File: config.mk
export PLATFORM = ihp-sg13g2
export DESIGN_NAME = mdio_responder
export DESIGN_NICKNAME = d
export VERILOG_FILES = /design/src/rtl/mdio_responder.sv
export SDC_FILE = /design/constraint.sdc
export NUM_CORES = 1
export LEC_CHECK = 0
export ABC_AREA = 1
export BUFFER_PORTS_ARGS = -buffer_cell sg13g2_buf_2
export CAP_MARGIN = 20
export CORE_ASPECT_RATIO = 0.75
export CORE_MARGIN = 30
export CORE_UTILIZATION = 35
export DETAILED_ROUTE_END_ITERATION = 12
export GPL_TIMING_DRIVEN = 0
export SYNTH_ARGS = -nofsm -noshare
export SYNTH_HDL_FRONTEND = slang
export SYNTH_SLANG_ARGS = --single-unit
File: constraint.sdc
create_clock -name clk_i -period 1.6 [get_ports clk_i]
set_clock_uncertainty 0.1 [all_clocks]
set_input_delay 0 -clock clk_i [delete_from_list [all_inputs] [get_ports clk_i]]
set_output_delay 0 -clock clk_i [all_outputs]
set_load 0.005 [all_outputs]
File: src/rtl/mdio_responder.sv
// rtl/mdio_responder.sv - Clause-22 MDIO responder with small PHY register file; MDIO_RESP_PREAMBLE_SUPPRESS_EN enables preamble suppression
module mdio_responder #(
    parameter logic [4:0]  PHY_ADDR = 5'd1,
    parameter logic [15:0] PHY_ID1  = 16'h0022,
    parameter logic [15:0] PHY_ID2  = 16'h1622
) (
    input  logic        clk_i,
    input  logic        srst_n_i,
    input  logic        mdc_i,
    input  logic        mdio_i,
    output logic        mdio_o,
    output logic        mdio_oen_o,
    input  logic        link_up_i,
    output logic        wr_stb_o,
    output logic [4:0]  wr_addr_o,
    output logic [15:0] wr_data_o
);

`ifdef MDIO_RESP_PREAMBLE_SUPPRESS_EN
    localparam logic [5:0]  PRE_THRESH = 6'd1;
    localparam logic [15:0] BMSR_BASE  = 16'h7949;
`else
    localparam logic [5:0]  PRE_THRESH = 6'd32;
    localparam logic [15:0] BMSR_BASE  = 16'h7909;
`endif
    localparam logic [15:0] BMCR_RST = 16'h1140;

    typedef enum logic [2:0] {
        S_IDLE, S_ST, S_OP, S_PHYAD, S_REGAD, S_SKIP, S_TA, S_DATA
    } state_t;

    state_t      state;
    logic        mdc_s1, mdc_s2, mdc_q;
    logic        mdio_s1, mdio_s2;
    logic        mdc_rise;
    logic [5:0]  pre_cnt;
    logic [4:0]  bit_cnt;
    logic        op_msb;
    logic        is_read;
    logic [4:0]  phy_sh;
    logic [4:0]  reg_sh;
    logic [4:0]  reg_next;
    logic [15:0] shreg;
    logic [15:0] wr_word;
    logic [15:0] rd_word;
    logic [15:0] bmcr;
    logic [15:0] scratch [0:11];
    logic [3:0]  rd_idx;
    logic [3:0]  wr_idx;

    assign mdc_rise = mdc_s2 & ~mdc_q;
    assign reg_next = {reg_sh[3:0], mdio_s2};
    assign wr_word  = {shreg[14:0], mdio_s2};
    assign rd_idx   = reg_next[3:0] - 4'd4;
    assign wr_idx   = reg_sh[3:0] - 4'd4;

    // Word served by a read, evaluated on the last REGAD edge and then held in shreg
    always_comb begin
        rd_word = 16'h0000;
        case (reg_next)
            5'd0:    rd_word = bmcr;
            5'd1:    rd_word = BMSR_BASE | {13'b0, link_up_i, 2'b00};
            5'd2:    rd_word = PHY_ID1;
            5'd3:    rd_word = PHY_ID2;
            default: if (reg_next <= 5'd15) rd_word = scratch[rd_idx];
        endcase
    end

    always_ff @(posedge clk_i) begin
        if (!srst_n_i) begin
            state      <= S_IDLE;
            mdc_s1     <= 1'b0;
            mdc_s2     <= 1'b0;
            mdc_q      <= 1'b0;
            mdio_s1    <= 1'b0;
            mdio_s2    <= 1'b0;
            pre_cnt    <= 6'd0;
            bit_cnt    <= 5'd0;
            op_msb     <= 1'b0;
            is_read    <= 1'b0;
            phy_sh     <= 5'd0;
            reg_sh     <= 5'd0;
            shreg      <= 16'h0000;
            mdio_o     <= 1'b0;
            mdio_oen_o <= 1'b1;
            wr_stb_o   <= 1'b0;
            wr_addr_o  <= 5'd0;
            wr_data_o  <= 16'h0000;
            bmcr       <= BMCR_RST;
            for (int i = 0; i < 12; i++) scratch[i] <= 16'h0000;
        end else begin
            mdc_s1   <= mdc_i;
            mdc_s2   <= mdc_s1;
            mdc_q    <= mdc_s2;
            mdio_s1  <= mdio_i;
            mdio_s2  <= mdio_s1;
            wr_stb_o <= 1'b0;
            if (mdc_rise) begin
                case (state)
                    S_IDLE: begin
                        if (mdio_s2) begin
                            if (pre_cnt != 6'd32) pre_cnt <= pre_cnt + 6'd1;
                        end else begin
                            if (pre_cnt >= PRE_THRESH) state <= S_ST;
                            pre_cnt <= 6'd0;
                        end
                    end
                    S_ST: begin
                        bit_cnt <= 5'd0;
                        state   <= mdio_s2 ? S_OP : S_IDLE;
                    end
                    S_OP: begin
                        op_msb  <= mdio_s2;
                        bit_cnt <= bit_cnt + 5'd1;
                        if (bit_cnt == 5'd1) begin
                            bit_cnt <= 5'd0;
                            case ({op_msb, mdio_s2})
                                2'b10:   begin is_read <= 1'b1; state <= S_PHYAD; end
                                2'b01:   begin is_read <= 1'b0; state <= S_PHYAD; end
                                default: state <= S_IDLE;
                            endcase
                        end
                    end
                    S_PHYAD: begin
                        phy_sh  <= {phy_sh[3:0], mdio_s2};
                        bit_cnt <= bit_cnt + 5'd1;
                        if (bit_cnt == 5'd4) begin
                            bit_cnt <= 5'd0;
                            state   <= S_REGAD;
                        end
                    end
                    S_REGAD: begin
                        reg_sh  <= reg_next;
                        bit_cnt <= bit_cnt + 5'd1;
                        if (bit_cnt == 5'd4) begin
                            bit_cnt <= 5'd0;
                            shreg   <= rd_word;
                            state   <= (phy_sh == PHY_ADDR) ? S_TA : S_SKIP;
                        end
                    end
                    S_SKIP: begin
                        bit_cnt <= bit_cnt + 5'd1;
                        if (bit_cnt == 5'd17) state <= S_IDLE;
                    end
                    S_TA: begin
                        bit_cnt <= bit_cnt + 5'd1;
                        if (bit_cnt == 5'd1) begin
                            bit_cnt <= 5'd0;
                            state   <= S_DATA;
                            if (is_read) begin
                                mdio_oen_o <= 1'b0;
                                mdio_o     <= 1'b0;
                            end
                        end
                    end
                    S_DATA: begin
                        bit_cnt <= bit_cnt + 5'd1;
                        if (is_read) begin
                            if (bit_cnt == 5'd16) begin
                                // The release edge already belongs to the next frame's preamble
                                mdio_oen_o <= 1'b1;
                                mdio_o     <= 1'b0;
                                pre_cnt    <= {5'd0, mdio_s2};
                                state      <= S_IDLE;
                            end else begin
                                mdio_o <= shreg[15];
                                shreg  <= {shreg[14:0], 1'b0};
                            end
                        end else begin
                            shreg <= wr_word;
                            if (bit_cnt == 5'd15) begin
                                wr_stb_o  <= 1'b1;
                                wr_addr_o <= reg_sh;
                                wr_data_o <= wr_word;
                                state     <= S_IDLE;
                                case (reg_sh)
                                    5'd0: begin
                                        if (wr_word[15]) begin
                                            bmcr <= BMCR_RST;
                                            for (int i = 0; i < 12; i++) scratch[i] <= 16'h0000;
                                        end else begin
                                            bmcr <= {1'b0, wr_word[14:0]};
                                        end
                                    end
                                    default: if (reg_sh >= 5'd4 && reg_sh <= 5'd15) scratch[wr_idx] <= wr_word;
                                endcase
                            end
                        end
                    end
                    default: state <= S_IDLE;
                endcase
            end
        end
    end

endmodule
; Word level (Yosys, flattened, before mapping)
; Memory sizes are Yosys's and may differ from the RTL's.
; Cells that the tools add are included.
[classes]
n_mux = 71
bitwise_logic = 18
addsub = 4
magnitude_cmp = 4
reduce_logical = 27
eq_ne = 33
[op_table]
columns = operator, n
row1 = $mux W16, 17
row2 = $pmux W16 S4, 1
row3 = $pmux W16 S2, 1
row4 = $mux W3, 10
row5 = $mux W1, 25
row6 = $mux W6, 4
row7 = $pmux W3 S8, 1
row8 = $ne A2 B2 Y1 const B, 10
row9 = $pmux W5 S4, 1
row10 = $reduce_or A16 Y1, 1
row11 = $eq A5 B1 Y1 const B, 3
row12 = $mux W15, 1
row13 = $reduce_and A5 Y1, 3
row14 = $eq A3 B3 Y1 const B, 4
row15 = $ne A3 B3 Y1 const B, 4
row16 = $or A1 B1 Y1, 12
row17 = $pmux W6 S2, 1
row18 = $reduce_and A4 Y1, 3
row19 = $eq A5 B2 Y1 const B, 2
row20 = $eq A5 B5 Y1 const B, 2
row21 = $le A5 B4 Y1 const B, 2
row22 = $logic_not A5 Y1, 2
row23 = $mux W5, 2
row24 = $reduce_and A10 Y1, 1
row25 = other kinds (25), 44
[totals]
word_cells = 177
in_bits = 5
ram_bits = 192
memories = 1
output_inout_bits = 24
reg_bits = 87
[mem_list]
columns = name, words, word_bits, read_ports, rd_clocked_by_memory_dff, wr, line
row1 = scratch, 12, 16, 1, 0, 12, 47  ; logic [15:0] scratch [0:11];

; Depth between registers and ports, before layout
; Gate-level depths: netlist (run 1).
[depth]
ltp_word = 12
mapped_depth = 13
mapped_depth_nobuf = 11

; Worst setup path before layout (run 1)
; No wires, ideal clock.
[synth_timing]
path_kind = flip-flop to flip-flop
start = register state[2]
end = register bmcr[5]
t_arrival_ps = 1182
path_stages_with_launch = 12
synth_period_minus_slack_ps = 1408
n_path_buf = 3
setup_time_ps = 126
path_slack_ps = 192
path_cell_list = dfrbpq_1 -> nand2_2 -> nor2_2 -> inv_2 -> buf_4 -> nor2_2 -> nand3_1 -> buf_4 -> nor3_2 -> buf_8 -> nor2_1 -> nor3_2
[synth_via]
elab_chain_len = 2
[synth_rtl]
columns = element, line
row1 = "start, declared", 32  ; state_t state;
row2 = "start signal, assigned", 110  ; state <= mdio_s2 ? S_OP : S_IDLE;
row3 = "start signal, assigned", 138  ; state <= (phy_sh == PHY_ADDR) ? S_TA : S_SKIP;
row4 = $eq A3 B3 Y1, 99  ; case (state)
row5 = $reduce_and A5 Y1 (no source line), --
row6 = "end signal, assigned", 182  ; bmcr <= {1'b0, wr_word[14:0]};
row7 = "end, declared", 46  ; logic [15:0] bmcr;
; Every way passes these cells.
; A chain may end at the register's enable or synchronous reset.

==> out/qor.yml, run 1 <==
clock_path_buffers: 3
die_h_um: 299
via_count: 15200
drt_iter0_markers: 1181
cap_violations: 0
num_rows: 63
max_freq_mhz: 555
synth_top_area_share_pct: 51.1
grt_max_degree: 9
fin_crit_sh_pct: 113
drc: 0
hpwl_mm: 54.2
cts_buffers: 44
antenna_found_initial: 0
fp.dieW_um: 378
crit_cells: 13
synthXorXnorAreaFrac_pct: 0.109
slew_viol_final: 0
fillCellCount: 3923
crit_buf_inv: 6
yosys_warnings: 3
hold_ws_ns: 0.0802
ios: 29
hold_viol_final: 0
grt_use_total_pct: 8.71
slowest_delay_ns: 0.18
yosysMostFrequentCell: "nand2_1"
r2r_cells: 13
grt_setup_unrepaired: "true"
maxSlewHeadroom_pct: 84.4
gp_congestion: 0.462
peakVddDrop_mv: 14.0
synthTopCellsByCount: "nand2_1, dfrbpq_1, nand3_1"
synthTopCellsByArea: "dfrbpq_1, nand2_1, nand3_1, a21oi_1, o21ai_1"
diodes: 0
fin_nets: 2501
portBuffers: 27
avgViaCountPerCell: 6.07
grt_pass1_vias: 14300
ys.flop_type: "dfrbpq_1"
overflow: 0
power_w: 0.0168
end_kind: "register"
drtAntennaViolNets: 0
wl_per_cell_um: 33.3
setup_viol: 212
cts.clk_slew.worst_paths_ns: 0.03
critPathKind: "reg -> reg"
cts-root-buf: "buf_16"
fp.coreArea_um2: 75800
ys_seq_area_share_pct: 51.1
synth_cell_type_count: 30
syn-cell-area_um2: 26600
worst_slack_ns: -0.201
synthMuxAreaShare_pct: 0
dr.pass1.iters: 5
synth_cells: 1832
clock_latency_ns: 0.27
grt_pass1_wl_mm: 112
violations: "setup timing"
outcome: "finished with violations"
syn_area_per_cell_um2: 14.5
ys_ff_latch: 278
layout-drive-gt1-share_pct: 28.6
dieArea_um2: 113000
wl_mm: 83.2
drv_fanout: 0
path_cells: "nor2b_2, inv_4, nor3_2, buf_2, nand2_2, nor3_2, buf_2, nand3_1, buf_8, buf_16, buf_16, nand3_1, nand2_2"
cp.arrival_ns: 1.85
hold_depth: 4
cp_max_fo: 8
critical-path-top-delay-family: "simple AND/OR/NAND/NOR gates"
nWellTaps: 0
fin_crit_ns: 1.80
synth_compound_area_share_pct: 8.12
area_delta_synth_final_pct: 51.0
synth_comb_area_leader: "simple AND/OR/NAND/NOR gates"
leakage_nw: 2630
worstHoldPathType: "in -> reg"
final_core_util_pct: 53.1
p_per_area_nw_per_um2: 417
cts_max_level: 3
synth-simple-area-share_pct: 31.2
clock-sinks: 278
start_util_pct: 35.1
synth_top_cell_by_area: "dfrbpq_1"
worstMarginPinSlew_ns: 0.392
required_ns: 1.65
startpoint_type: "register"
cts_tree: "built"
cp_slowest_cell: "dfrbpq_1"
placed cells by master (no fill, tap or decap), drive strengths merged, types with 2 or more instances in the layout:
| master | count |
|---|---|
| dlygate4sd3 | 5 |
| o21ai | 80 |
| nand2 | 602 |
| nor2 | 86 |
| nor4 | 2 |
| nand4 | 3 |
| nor2b | 50 |
| nor3 | 51 |
| a22oi | 7 |
| xnor2 | 2 |
| and2 | 4 |
| nand3 | 236 |
| a21oi | 147 |
| dfrbpq | 278 |
| buf | 530 |
| inv | 134 |
| tiehi | 278 |
timing repair:
item	CTS	global route
hold buffers	5	0
pin swaps	154	163
resized for setup	550	361
setup endpoints to repair	252	256
setup buffers	174	69
gates cloned	0	0
endpoints found under the hold margin	5	0
power breakdown:
| group | internal (W) | switching, W |
|---|---|---|
| registers | 0.00941 | 0.00000291 |
| clock network | 0.00446 | 0.00228 |
| logic | 0.000266 | 0.000329 |
| total | 0.0141 | 0.00262 |
sequential cells by signal (all words and copies together) (netlist names), 3 cells and up:
name and count:
bit_cnt 5, bmcr 15, scratch 192, state 3
wr_addr_o 5, pre_cnt 6, wr_data_o 16, reg_sh 5
shreg 16, phy_sh 5
metal layers:
layer   up-vias  wire [µm]  global-route usage (%)  share of wire [%]
Metal4       56       6430                   0.809                7.7
Metal1     7186          -                       -                  -
Metal5        -        758                  0.0421               0.91
Metal2     7025      37500                    18.6                 45
Metal3      897      38500                    15.7                 46
kinds of logic (layout without fill, tap and decap cells):
group           after synthesis  after routing
flops                       278            278
simple gates               1037           1037
buf+inv                     278            669
compound gates              236            236
other cells                   1            278
xor+xnor                      2              2
worst paths after layout:
check / endpoint / slack [ns] / from
worst min-delay path: reg_sh[4] / 0.08 / srst_n_i
worst min register to register: mdc_s2 / 0.15 / mdc_s1
worst max-delay path: scratch[8][7] / -0.20 / mdc_s2
worst max register to register: scratch[8][7] / -0.20 / mdc_s2
cell type report:
| class | instances | area, µm² | share of cell area, % |
|---|---|---|---|
| inverter | 133 | 967 | 2.41 |
| tie | 278 | 2020 | 5.02 |
| sequential | 278 | 13600 | 33.9 |
| multi-input combinational | 1275 | 11800 | 29.3 |
| clock inverter | 1 | 7.26 | 0.0180 |
| buffer | 138 | 3100 | 7.72 |
| clock buffer | 49 | 2220 | 5.53 |
| timing repair buffer | 348 | 6490 | 16.1 |
metrics by stage:
stage	setup WS, ns	cells	cell area [µm²]	setup TNS, ns
global placement	-0.474	2136	28900	-41.48
floorplan	0.192	2109	28600	0
finish	-0.201	2500	40200	-18.73
detailed placement	-1.01	2247	29700	-131.92
global route	-0.267	2500	40200	-37.06
CTS	-0.110	2469	37400	-5.56
worst min-delay path: stages:
cell	delay [ns]
buf_1	0.08
buf_1	0.20
o21ai_1	0.08
a21oi_1	0.04
Power figures use the tool's default switching activity.
==> run 2: changes to the inputs <==
--- a/config.mk
+++ b/config.mk
@@ -13,6 +13,7 @@
 export CORE_UTILIZATION = 35
 export DETAILED_ROUTE_END_ITERATION = 12
 export GPL_TIMING_DRIVEN = 0
+export SETUP_SLACK_MARGIN = 0.5
 export SYNTH_ARGS = -nofsm -noshare
 export SYNTH_HDL_FRONTEND = slang
 export SYNTH_SLANG_ARGS = --single-unit
==> run 2 against run 1 <==
  * The run still ends with setup timing unresolved
  * Cell area shrank 6.0%
  * Sequential share of layout area up 2.1 points
  * Power shrank 0.88%
==> out/qor.yml, run 2 (same netlist as run 1, synthesis figures left out) <==
grt_use_total_pct: 8.27  # -0.44 points
dieArea_um2: 113000  # unchanged
grt_max_degree: 9  # unchanged
cap_violations: 0  # unchanged
setup_viol: 240  # +13%
path_cells: "buf_8, nand2_2, nor2_2, nand2_2, buf_1, buf_1, buf_1, buf_1, buf_1, buf_1, buf_1, buf_1, buf_1, buf_2, buf_2, buf_1, buf_1, buf_1, buf_1, buf_1, buf_1, a21o_1, a22oi_1, nor2_1"
grt_pass1_wl_mm: 107  # -4.7%
cts_buffers: 44  # unchanged
final_common_cell: "nand2_1"
nWellTaps: 0  # unchanged
top_register: "scratch"
cts-root-buf: "buf_16"
hold_depth: 4  # unchanged
fin_crit_sh_pct: 126  # +13 points
required_ns: 1.65  # about the same
p_per_area_nw_per_um2: 439  # +5.4%
cp_max_fo: 2  # -6
hold_path.startpoint: "srst_n_i"
post_dp_cell_area_um2: 30700  # +3.3%
reg2reg_slack_ns: -0.42  # -0.21 ns
r2r-end: "bit_cnt[4]"
fp.coreArea_um2: 75800  # unchanged
fp.dieW_um: 378  # unchanged
wl_mm: 76.7  # -7.8%
ios: 29  # unchanged
leakage_nw: 2690  # +2.4%
design_area_um2: 37800  # -6.0%
antenna_found_initial: 0  # unchanged
die_h_um: 299  # unchanged
cts_tree: "built"
dp_worst_setup_slack_ns: -0.926  # +0.0826 ns
violations: "setup timing"
peakVddDrop_mv: 9.10  # -35%
fillCellCount: 4213  # +7.4%
end_kind: "register"
startpoint_type: "register"
outcome: "finished with violations"
drt_iter0_markers: 1067  # -9.7%
gp_congestion: 0.463  # +0.39%
crit_buf_inv: 18  # +12
cp_common_cell: "buf_1"
num_rows: 63  # unchanged
cp.arrival_ns: 2.06  # +0.21 ns
cts_max_level: 3  # unchanged
overflow: 0  # unchanged
dr.pass1.iters: 5  # unchanged
largest_reg_flops: 192  # unchanged
hold_viol_final: 0  # unchanged
grt_setup_unrepaired: "true"
min_to: "bit_cnt[3]"
avgViaCountPerCell: 5.86  # -3.4%
start_util_pct: 35.1  # unchanged
worstHoldPathType: "in -> reg"
cp_slowest_cell: "dfrbpq_1"
drc: 0  # unchanged
area_delta_synth_final_pct: 41.9
slew_viol_final: 0  # unchanged
layout-drive-gt1-share_pct: 25.5  # -3.1 points
worst_slack_ns: -0.416  # -0.215 ns
clock-sinks: 278  # unchanged
hpwl_mm: 55.4  # +2.2%
r2r_start: "bit_cnt[0]"
diodes: 0  # unchanged
clock_latency_ns: 0.27  # about the same
grt_pass1_vias: 13700  # -3.9%
portBuffers: 27  # unchanged
fin_nets: 2447  # -2.2%
clock_path_buffers: 3  # unchanged
via_count: 14300  # -5.5%
maxSlewHeadroom_pct: 84.2  # -0.18 points
drtAntennaViolNets: 0  # unchanged
max_freq_mhz: 496  # -11%
r2r_cells: 24  # +11
wl_per_cell_um: 31.3  # -5.8%
largestRegisters: "scratch x192, shreg x16, wr_data_o x16"
worstMarginPinSlew_ns: 0.397  # +0.00451 ns
fin_crit_ns: 2.02  # +0.215 ns
hold_ws_ns: 0.0689  # -0.0113 ns
drv_fanout: 0  # unchanged
critPathKind: "reg -> reg"
slowest_delay_ns: 0.18  # about the same
final_cell_mix: "nand2_1, tiehi, dfrbpq_1"
cts.clk_slew.worst_paths_ns: 0.02  # about the same
critical-path-top-delay-family: "buffers and inverters"
==> run 2: cell types whose count changed in the layout (fill, tap and decap cells not counted), sizes merged <==
cell | before | now
buf | 530 | 477
dlygate4sd3 | 5 | 4
==> run 2: area by class of cell <==
| type | instances | area, µm² | share of cell area, % |
|---|---|---|---|
| multi-input cells | 1275 | 11500 | 30.4 |
| clock buffers | 49 | 2220 | 5.88 |
| clock inverters | 1 | 7.26 | 0.0192 |
| tie cells | 278 | 2020 | 5.34 |
| flip-flops and latches | 278 | 13600 | 36.1 |
| inverters | 133 | 931 | 2.46 |
| repair buffers | 287 | 4500 | 11.9 |
| plain buffers | 145 | 2990 | 7.91 |
==> run 2: how the worst max path moves through the flow <==
| stage | from | endpoint | slack, ns | cells after the start |
|---|---|---|---|---|
| after floorplan | state[2] | bmcr[0] | 0.20 | 11 |
| after global placement | mdio_s2 | shreg[7] | -0.42 | 12 |
| after detailed placement | reg_sh[1] | scratch[8][7] | -0.93 | 15 |
| after CTS | bit_cnt[0] | bit_cnt[4] | -0.26 | 24 |
| after global routing | bit_cnt[0] | bit_cnt[4] | -0.53 | 24 |
| final | bit_cnt[0] | bit_cnt[4] | -0.42 | 24 |
==> run 2: stage by stage <==
| stage | total power (W) | cells | util [%] | setup TNS (ns) |
|---|---|---|---|---|
| after floorplan | 0.00972 | 2109 | - | 0 |
| after CTS | 0.0166 | 2370 | 46.2 | -36.51 |
| after global placement | 0.00980 | 2136 | 39.4 | -43.03 |
| final | 0.0166 | 2446 | 49.9 | -59.35 |
| after detailed placement | 0.00984 | 2247 | 40.5 | -140.08 |
| after global routing | 0.0169 | 2446 | 49.9 | -82.61 |
==> run 2: worst min-delay path, cell delays in order <==
cell	delay [ns]
buf_1	0.08
buf_1	0.21
nand2_1	0.08
a21oi_1	0.03
==> run 2: power by group <==
part	internal [W]	switching, W
Clock	0.00446	0.00228
Sequential	0.00941	0.00000268
Combinational	0.000177	0.000280
==> run 2: what timing repair did <==
item,4_1_cts,5_1_grt
hold buffers,4,0
resized for setup,265,281
pin swaps,35,72
endpoints found under the setup margin,270,273
endpoints found under the hold margin,5,0
setup buffers,69,76
==> run 2: routing by layer <==
metal / GRT usage (%) / vias to the layer above / routed length (µm)
Metal1: - / 7066 / -
Metal3: 15.3 / 594 / 37000
Metal5: 0 / - / 249
Metal2: 17.9 / 6648 / 35500
Metal4: 0.104 / 24 / 3930
==> run 3: changes to the inputs <==
--- a/config.mk
+++ b/config.mk
@@ -10,7 +10,7 @@
 export CAP_MARGIN = 20
 export CORE_ASPECT_RATIO = 0.75
 export CORE_MARGIN = 30
-export CORE_UTILIZATION = 35
+export CORE_UTILIZATION = 36
 export DETAILED_ROUTE_END_ITERATION = 12
 export GPL_TIMING_DRIVEN = 0
 export SETUP_SLACK_MARGIN = 0.5
==> run 3 against run 2 <==
  * The flow still finishes with violations (setup timing)
  * Core utilization rose by 6.4 points
  * Via count grew 6.7%
  * Die area fell by 2.3%
  * Combinational power is 47% higher
  * Fmax is 1.2% higher
  * Sequential power is essentially flat
  * Global-route usage grew 0.55 points
  * Largest cell class unchanged
  * Final cell count rose by 3.8%
  * Worst hold slack worse by 0.019 ns
  * Critical path depth unchanged
==> out/qor.yml, run 3 (same netlist as run 1, synthesis figures left out) <==
drv_fanout: 0  # unchanged
grt_pass1_vias: 14200  # +3.7%
max_freq_mhz: 502  # +1.2%
r2r_cells: 24  # unchanged
leakage_nw: 2450  # -9.2%
gp_congestion: 0.468  # +1.1%
hold_depth: 4  # unchanged
clock_path_buffers: 3  # unchanged
path_cells: "buf_8, nand2_2, nor2_2, buf_1, buf_1, buf_1, buf_1, buf_1, buf_2, buf_2, buf_2, buf_1, buf_1, buf_1, buf_1, buf_2, buf_2, buf_2, buf_1, buf_1, buf_2, nand2_2, inv_1, nor3_1"
routedLengthmetal2_mm: 39.1  # +10%
drt_iter0_markers: 1279  # +20%
nWellTaps: 0  # unchanged
cp_slowest_cell: "dfrbpq_1"
cts_tree: "built"
portBuffers: 27  # unchanged
hold_path.startpoint: "srst_n_i"
avgViaCountPerCell: 6.02  # +2.8%
setup_viol: 241  # +0.42%
fin_nets: 2539  # +3.8%
grt_setup_unrepaired: "true"
critPathKind: "reg -> reg"
final_common_cell: "nand2_1"
antenna_found_initial: 0  # unchanged
min_to: "reg_sh[4]"
wl_per_cell_um: 33.1  # +5.5%
num_rows: 62  # -1.6%
area_delta_synth_final_pct: 55.1
start_util_pct: 36.2  # +1.1 points
slew_viol_final: 0  # unchanged
reg2reg_slack_ns: -0.39  # +0.02 ns
cp_max_fo: 2  # unchanged
via_count: 15300  # +6.7%
clock_latency_ns: 0.28  # about the same
grt_pass1_wl_mm: 111  # +4.2%
route.metal3.wl_mm: 38.2  # +3.2%
ios: 29  # unchanged
grt_use_total_pct: 8.82  # +0.55 points
die_h_um: 296  # -1.1%
dr.pass1.iters: 5  # unchanged
wl_metal4_mm: 6.07  # +54%
outcome: "finished with violations"
largestRegisters: "scratch x192, shreg x16, wr_data_o x16"
cp_common_cell: "buf_1"
slowest_delay_ns: 0.18  # about the same
diodes: 0  # unchanged
end_kind: "register"
worstMarginPinSlew_ns: 0.453  # +0.0561 ns
wl_mm: 84.0  # +9.5%
drc: 0  # unchanged
largest_reg_flops: 192  # unchanged
grt_max_degree: 9  # unchanged
cp.arrival_ns: 2.02  # -0.04 ns
final_cell_mix: "nand2_1, tiehi, dfrbpq_1"
overflow: 0  # unchanged
r2r-end: "bit_cnt[2]"
violations: "setup timing"
fp.coreArea_um2: 73500  # -3.1%
maxSlewHeadroom_pct: 81.9  # -2.2 points
drtAntennaViolNets: 0  # unchanged
clock-sinks: 278  # unchanged
cts_buffers: 44  # unchanged
cap_violations: 0  # unchanged
fp.dieW_um: 374  # -1.2%
top_register: "scratch"
layout-drive-gt1-share_pct: 33.9  # +8.4 points
hpwl_mm: 55.8  # +0.75%
worstHoldPathType: "in -> reg"
fin_crit_ns: 1.99  # -0.0238 ns
worst_slack_ns: -0.392  # +0.0238 ns
fin_crit_sh_pct: 124  # -1.5 points
startpoint_type: "register"
cts-root-buf: "buf_16"
required_ns: 1.63  # -0.02 ns
p_per_area_nw_per_um2: 407  # -7.3%
post_dp_cell_area_um2: 30700  # unchanged
hold_viol_final: 0  # unchanged
design_area_um2: 41300  # +9.3%
cts_max_level: 3  # unchanged
dieArea_um2: 111000  # -2.3%
r2r_start: "bit_cnt[0]"
power_w: 0.0168  # +1.3%
peakVddDrop_mv: 15.6  # +71%
cts.clk_slew.worst_paths_ns: 0.03  # about the same
==> run 3: critical path, delay by kind of cell (launching register included) <==
family | cells | cell delay [ns]
flip-flops | 1 | 0.18
AND/OR/NAND/NOR | 4 | 0.24
buffers and inverters | 20 | 1.33
==> run 3: through the flow <==
stage | instances | utilization [%] | hold slack [ns] | worst slack [ns] | TNS (ns)
6_report | 2538 | 56.2 | 0.0504 | -0.392 | -55.51
5_1_grt | 2538 | 56.2 | 0.0294 | -0.469 | -75.45
4_1_cts | 2434 | 50.1 | 0.0187 | -0.189 | -25.15
3_5_place_dp | 2247 | 41.7 | 0.0494 | -0.925 | -134.17
3_3_place_gp | 2136 | 40.6 | 0.0542 | -0.443 | -43.28
2_1_floorplan | 2109 | - | -0.0169 | 0.201 | 0
==> run 3: layer usage <==
metal   global-route usage, %  share of wire, %
Metal4                  0.274               7.2
Metal5                0.00309              0.71
Metal2                   19.1                47
Metal3                   16.1                46
==> run 3: layout make-up <==
class | count | area (µm²)
fill | 3649 | 32200
sequential | 278 | 13600
multi-input combinational | 1275 | 12200
timing repair buffer | 379 | 6770
buffer | 145 | 3410
clock buffer | 49 | 2220
tie | 278 | 2020
inverter | 133 | 1020
clock inverter | 1 | 7.26
==> run 3: report_power, final <==
| part | switching [W] | internal [W] |
|---|---|---|
| clock network | 0.00228 | 0.00446 |
| logic | 0.000333 | 0.000336 |
| registers | 0.00000338 | 0.00941 |
==> run 3: how the worst max path moves through the flow <==
stage          cells past startpoint        from  slack (ns)            end
2_1_floorplan                     11    state[2]        0.20        bmcr[0]
3_3_place_gp                      10   reg_sh[2]       -0.44       shreg[1]
3_5_place_dp                      12    srst_n_i       -0.92  scratch[8][7]
4_1_cts                           12      mdc_s2       -0.19  scratch[4][5]
5_1_grt                           24  bit_cnt[0]       -0.47     bit_cnt[2]
6_report                          24  bit_cnt[0]       -0.39     bit_cnt[2]
==> run 3: what timing repair did <==
action                                  4_1_cts  5_1_grt
endpoints found under the setup margin      270      273
setup buffers                               133      104
hold endpoints to repair                      5        0
pin swaps                                    76      166
gates resized for setup                     447      480
gates cloned                                  0        0
hold buffers                                  4        0
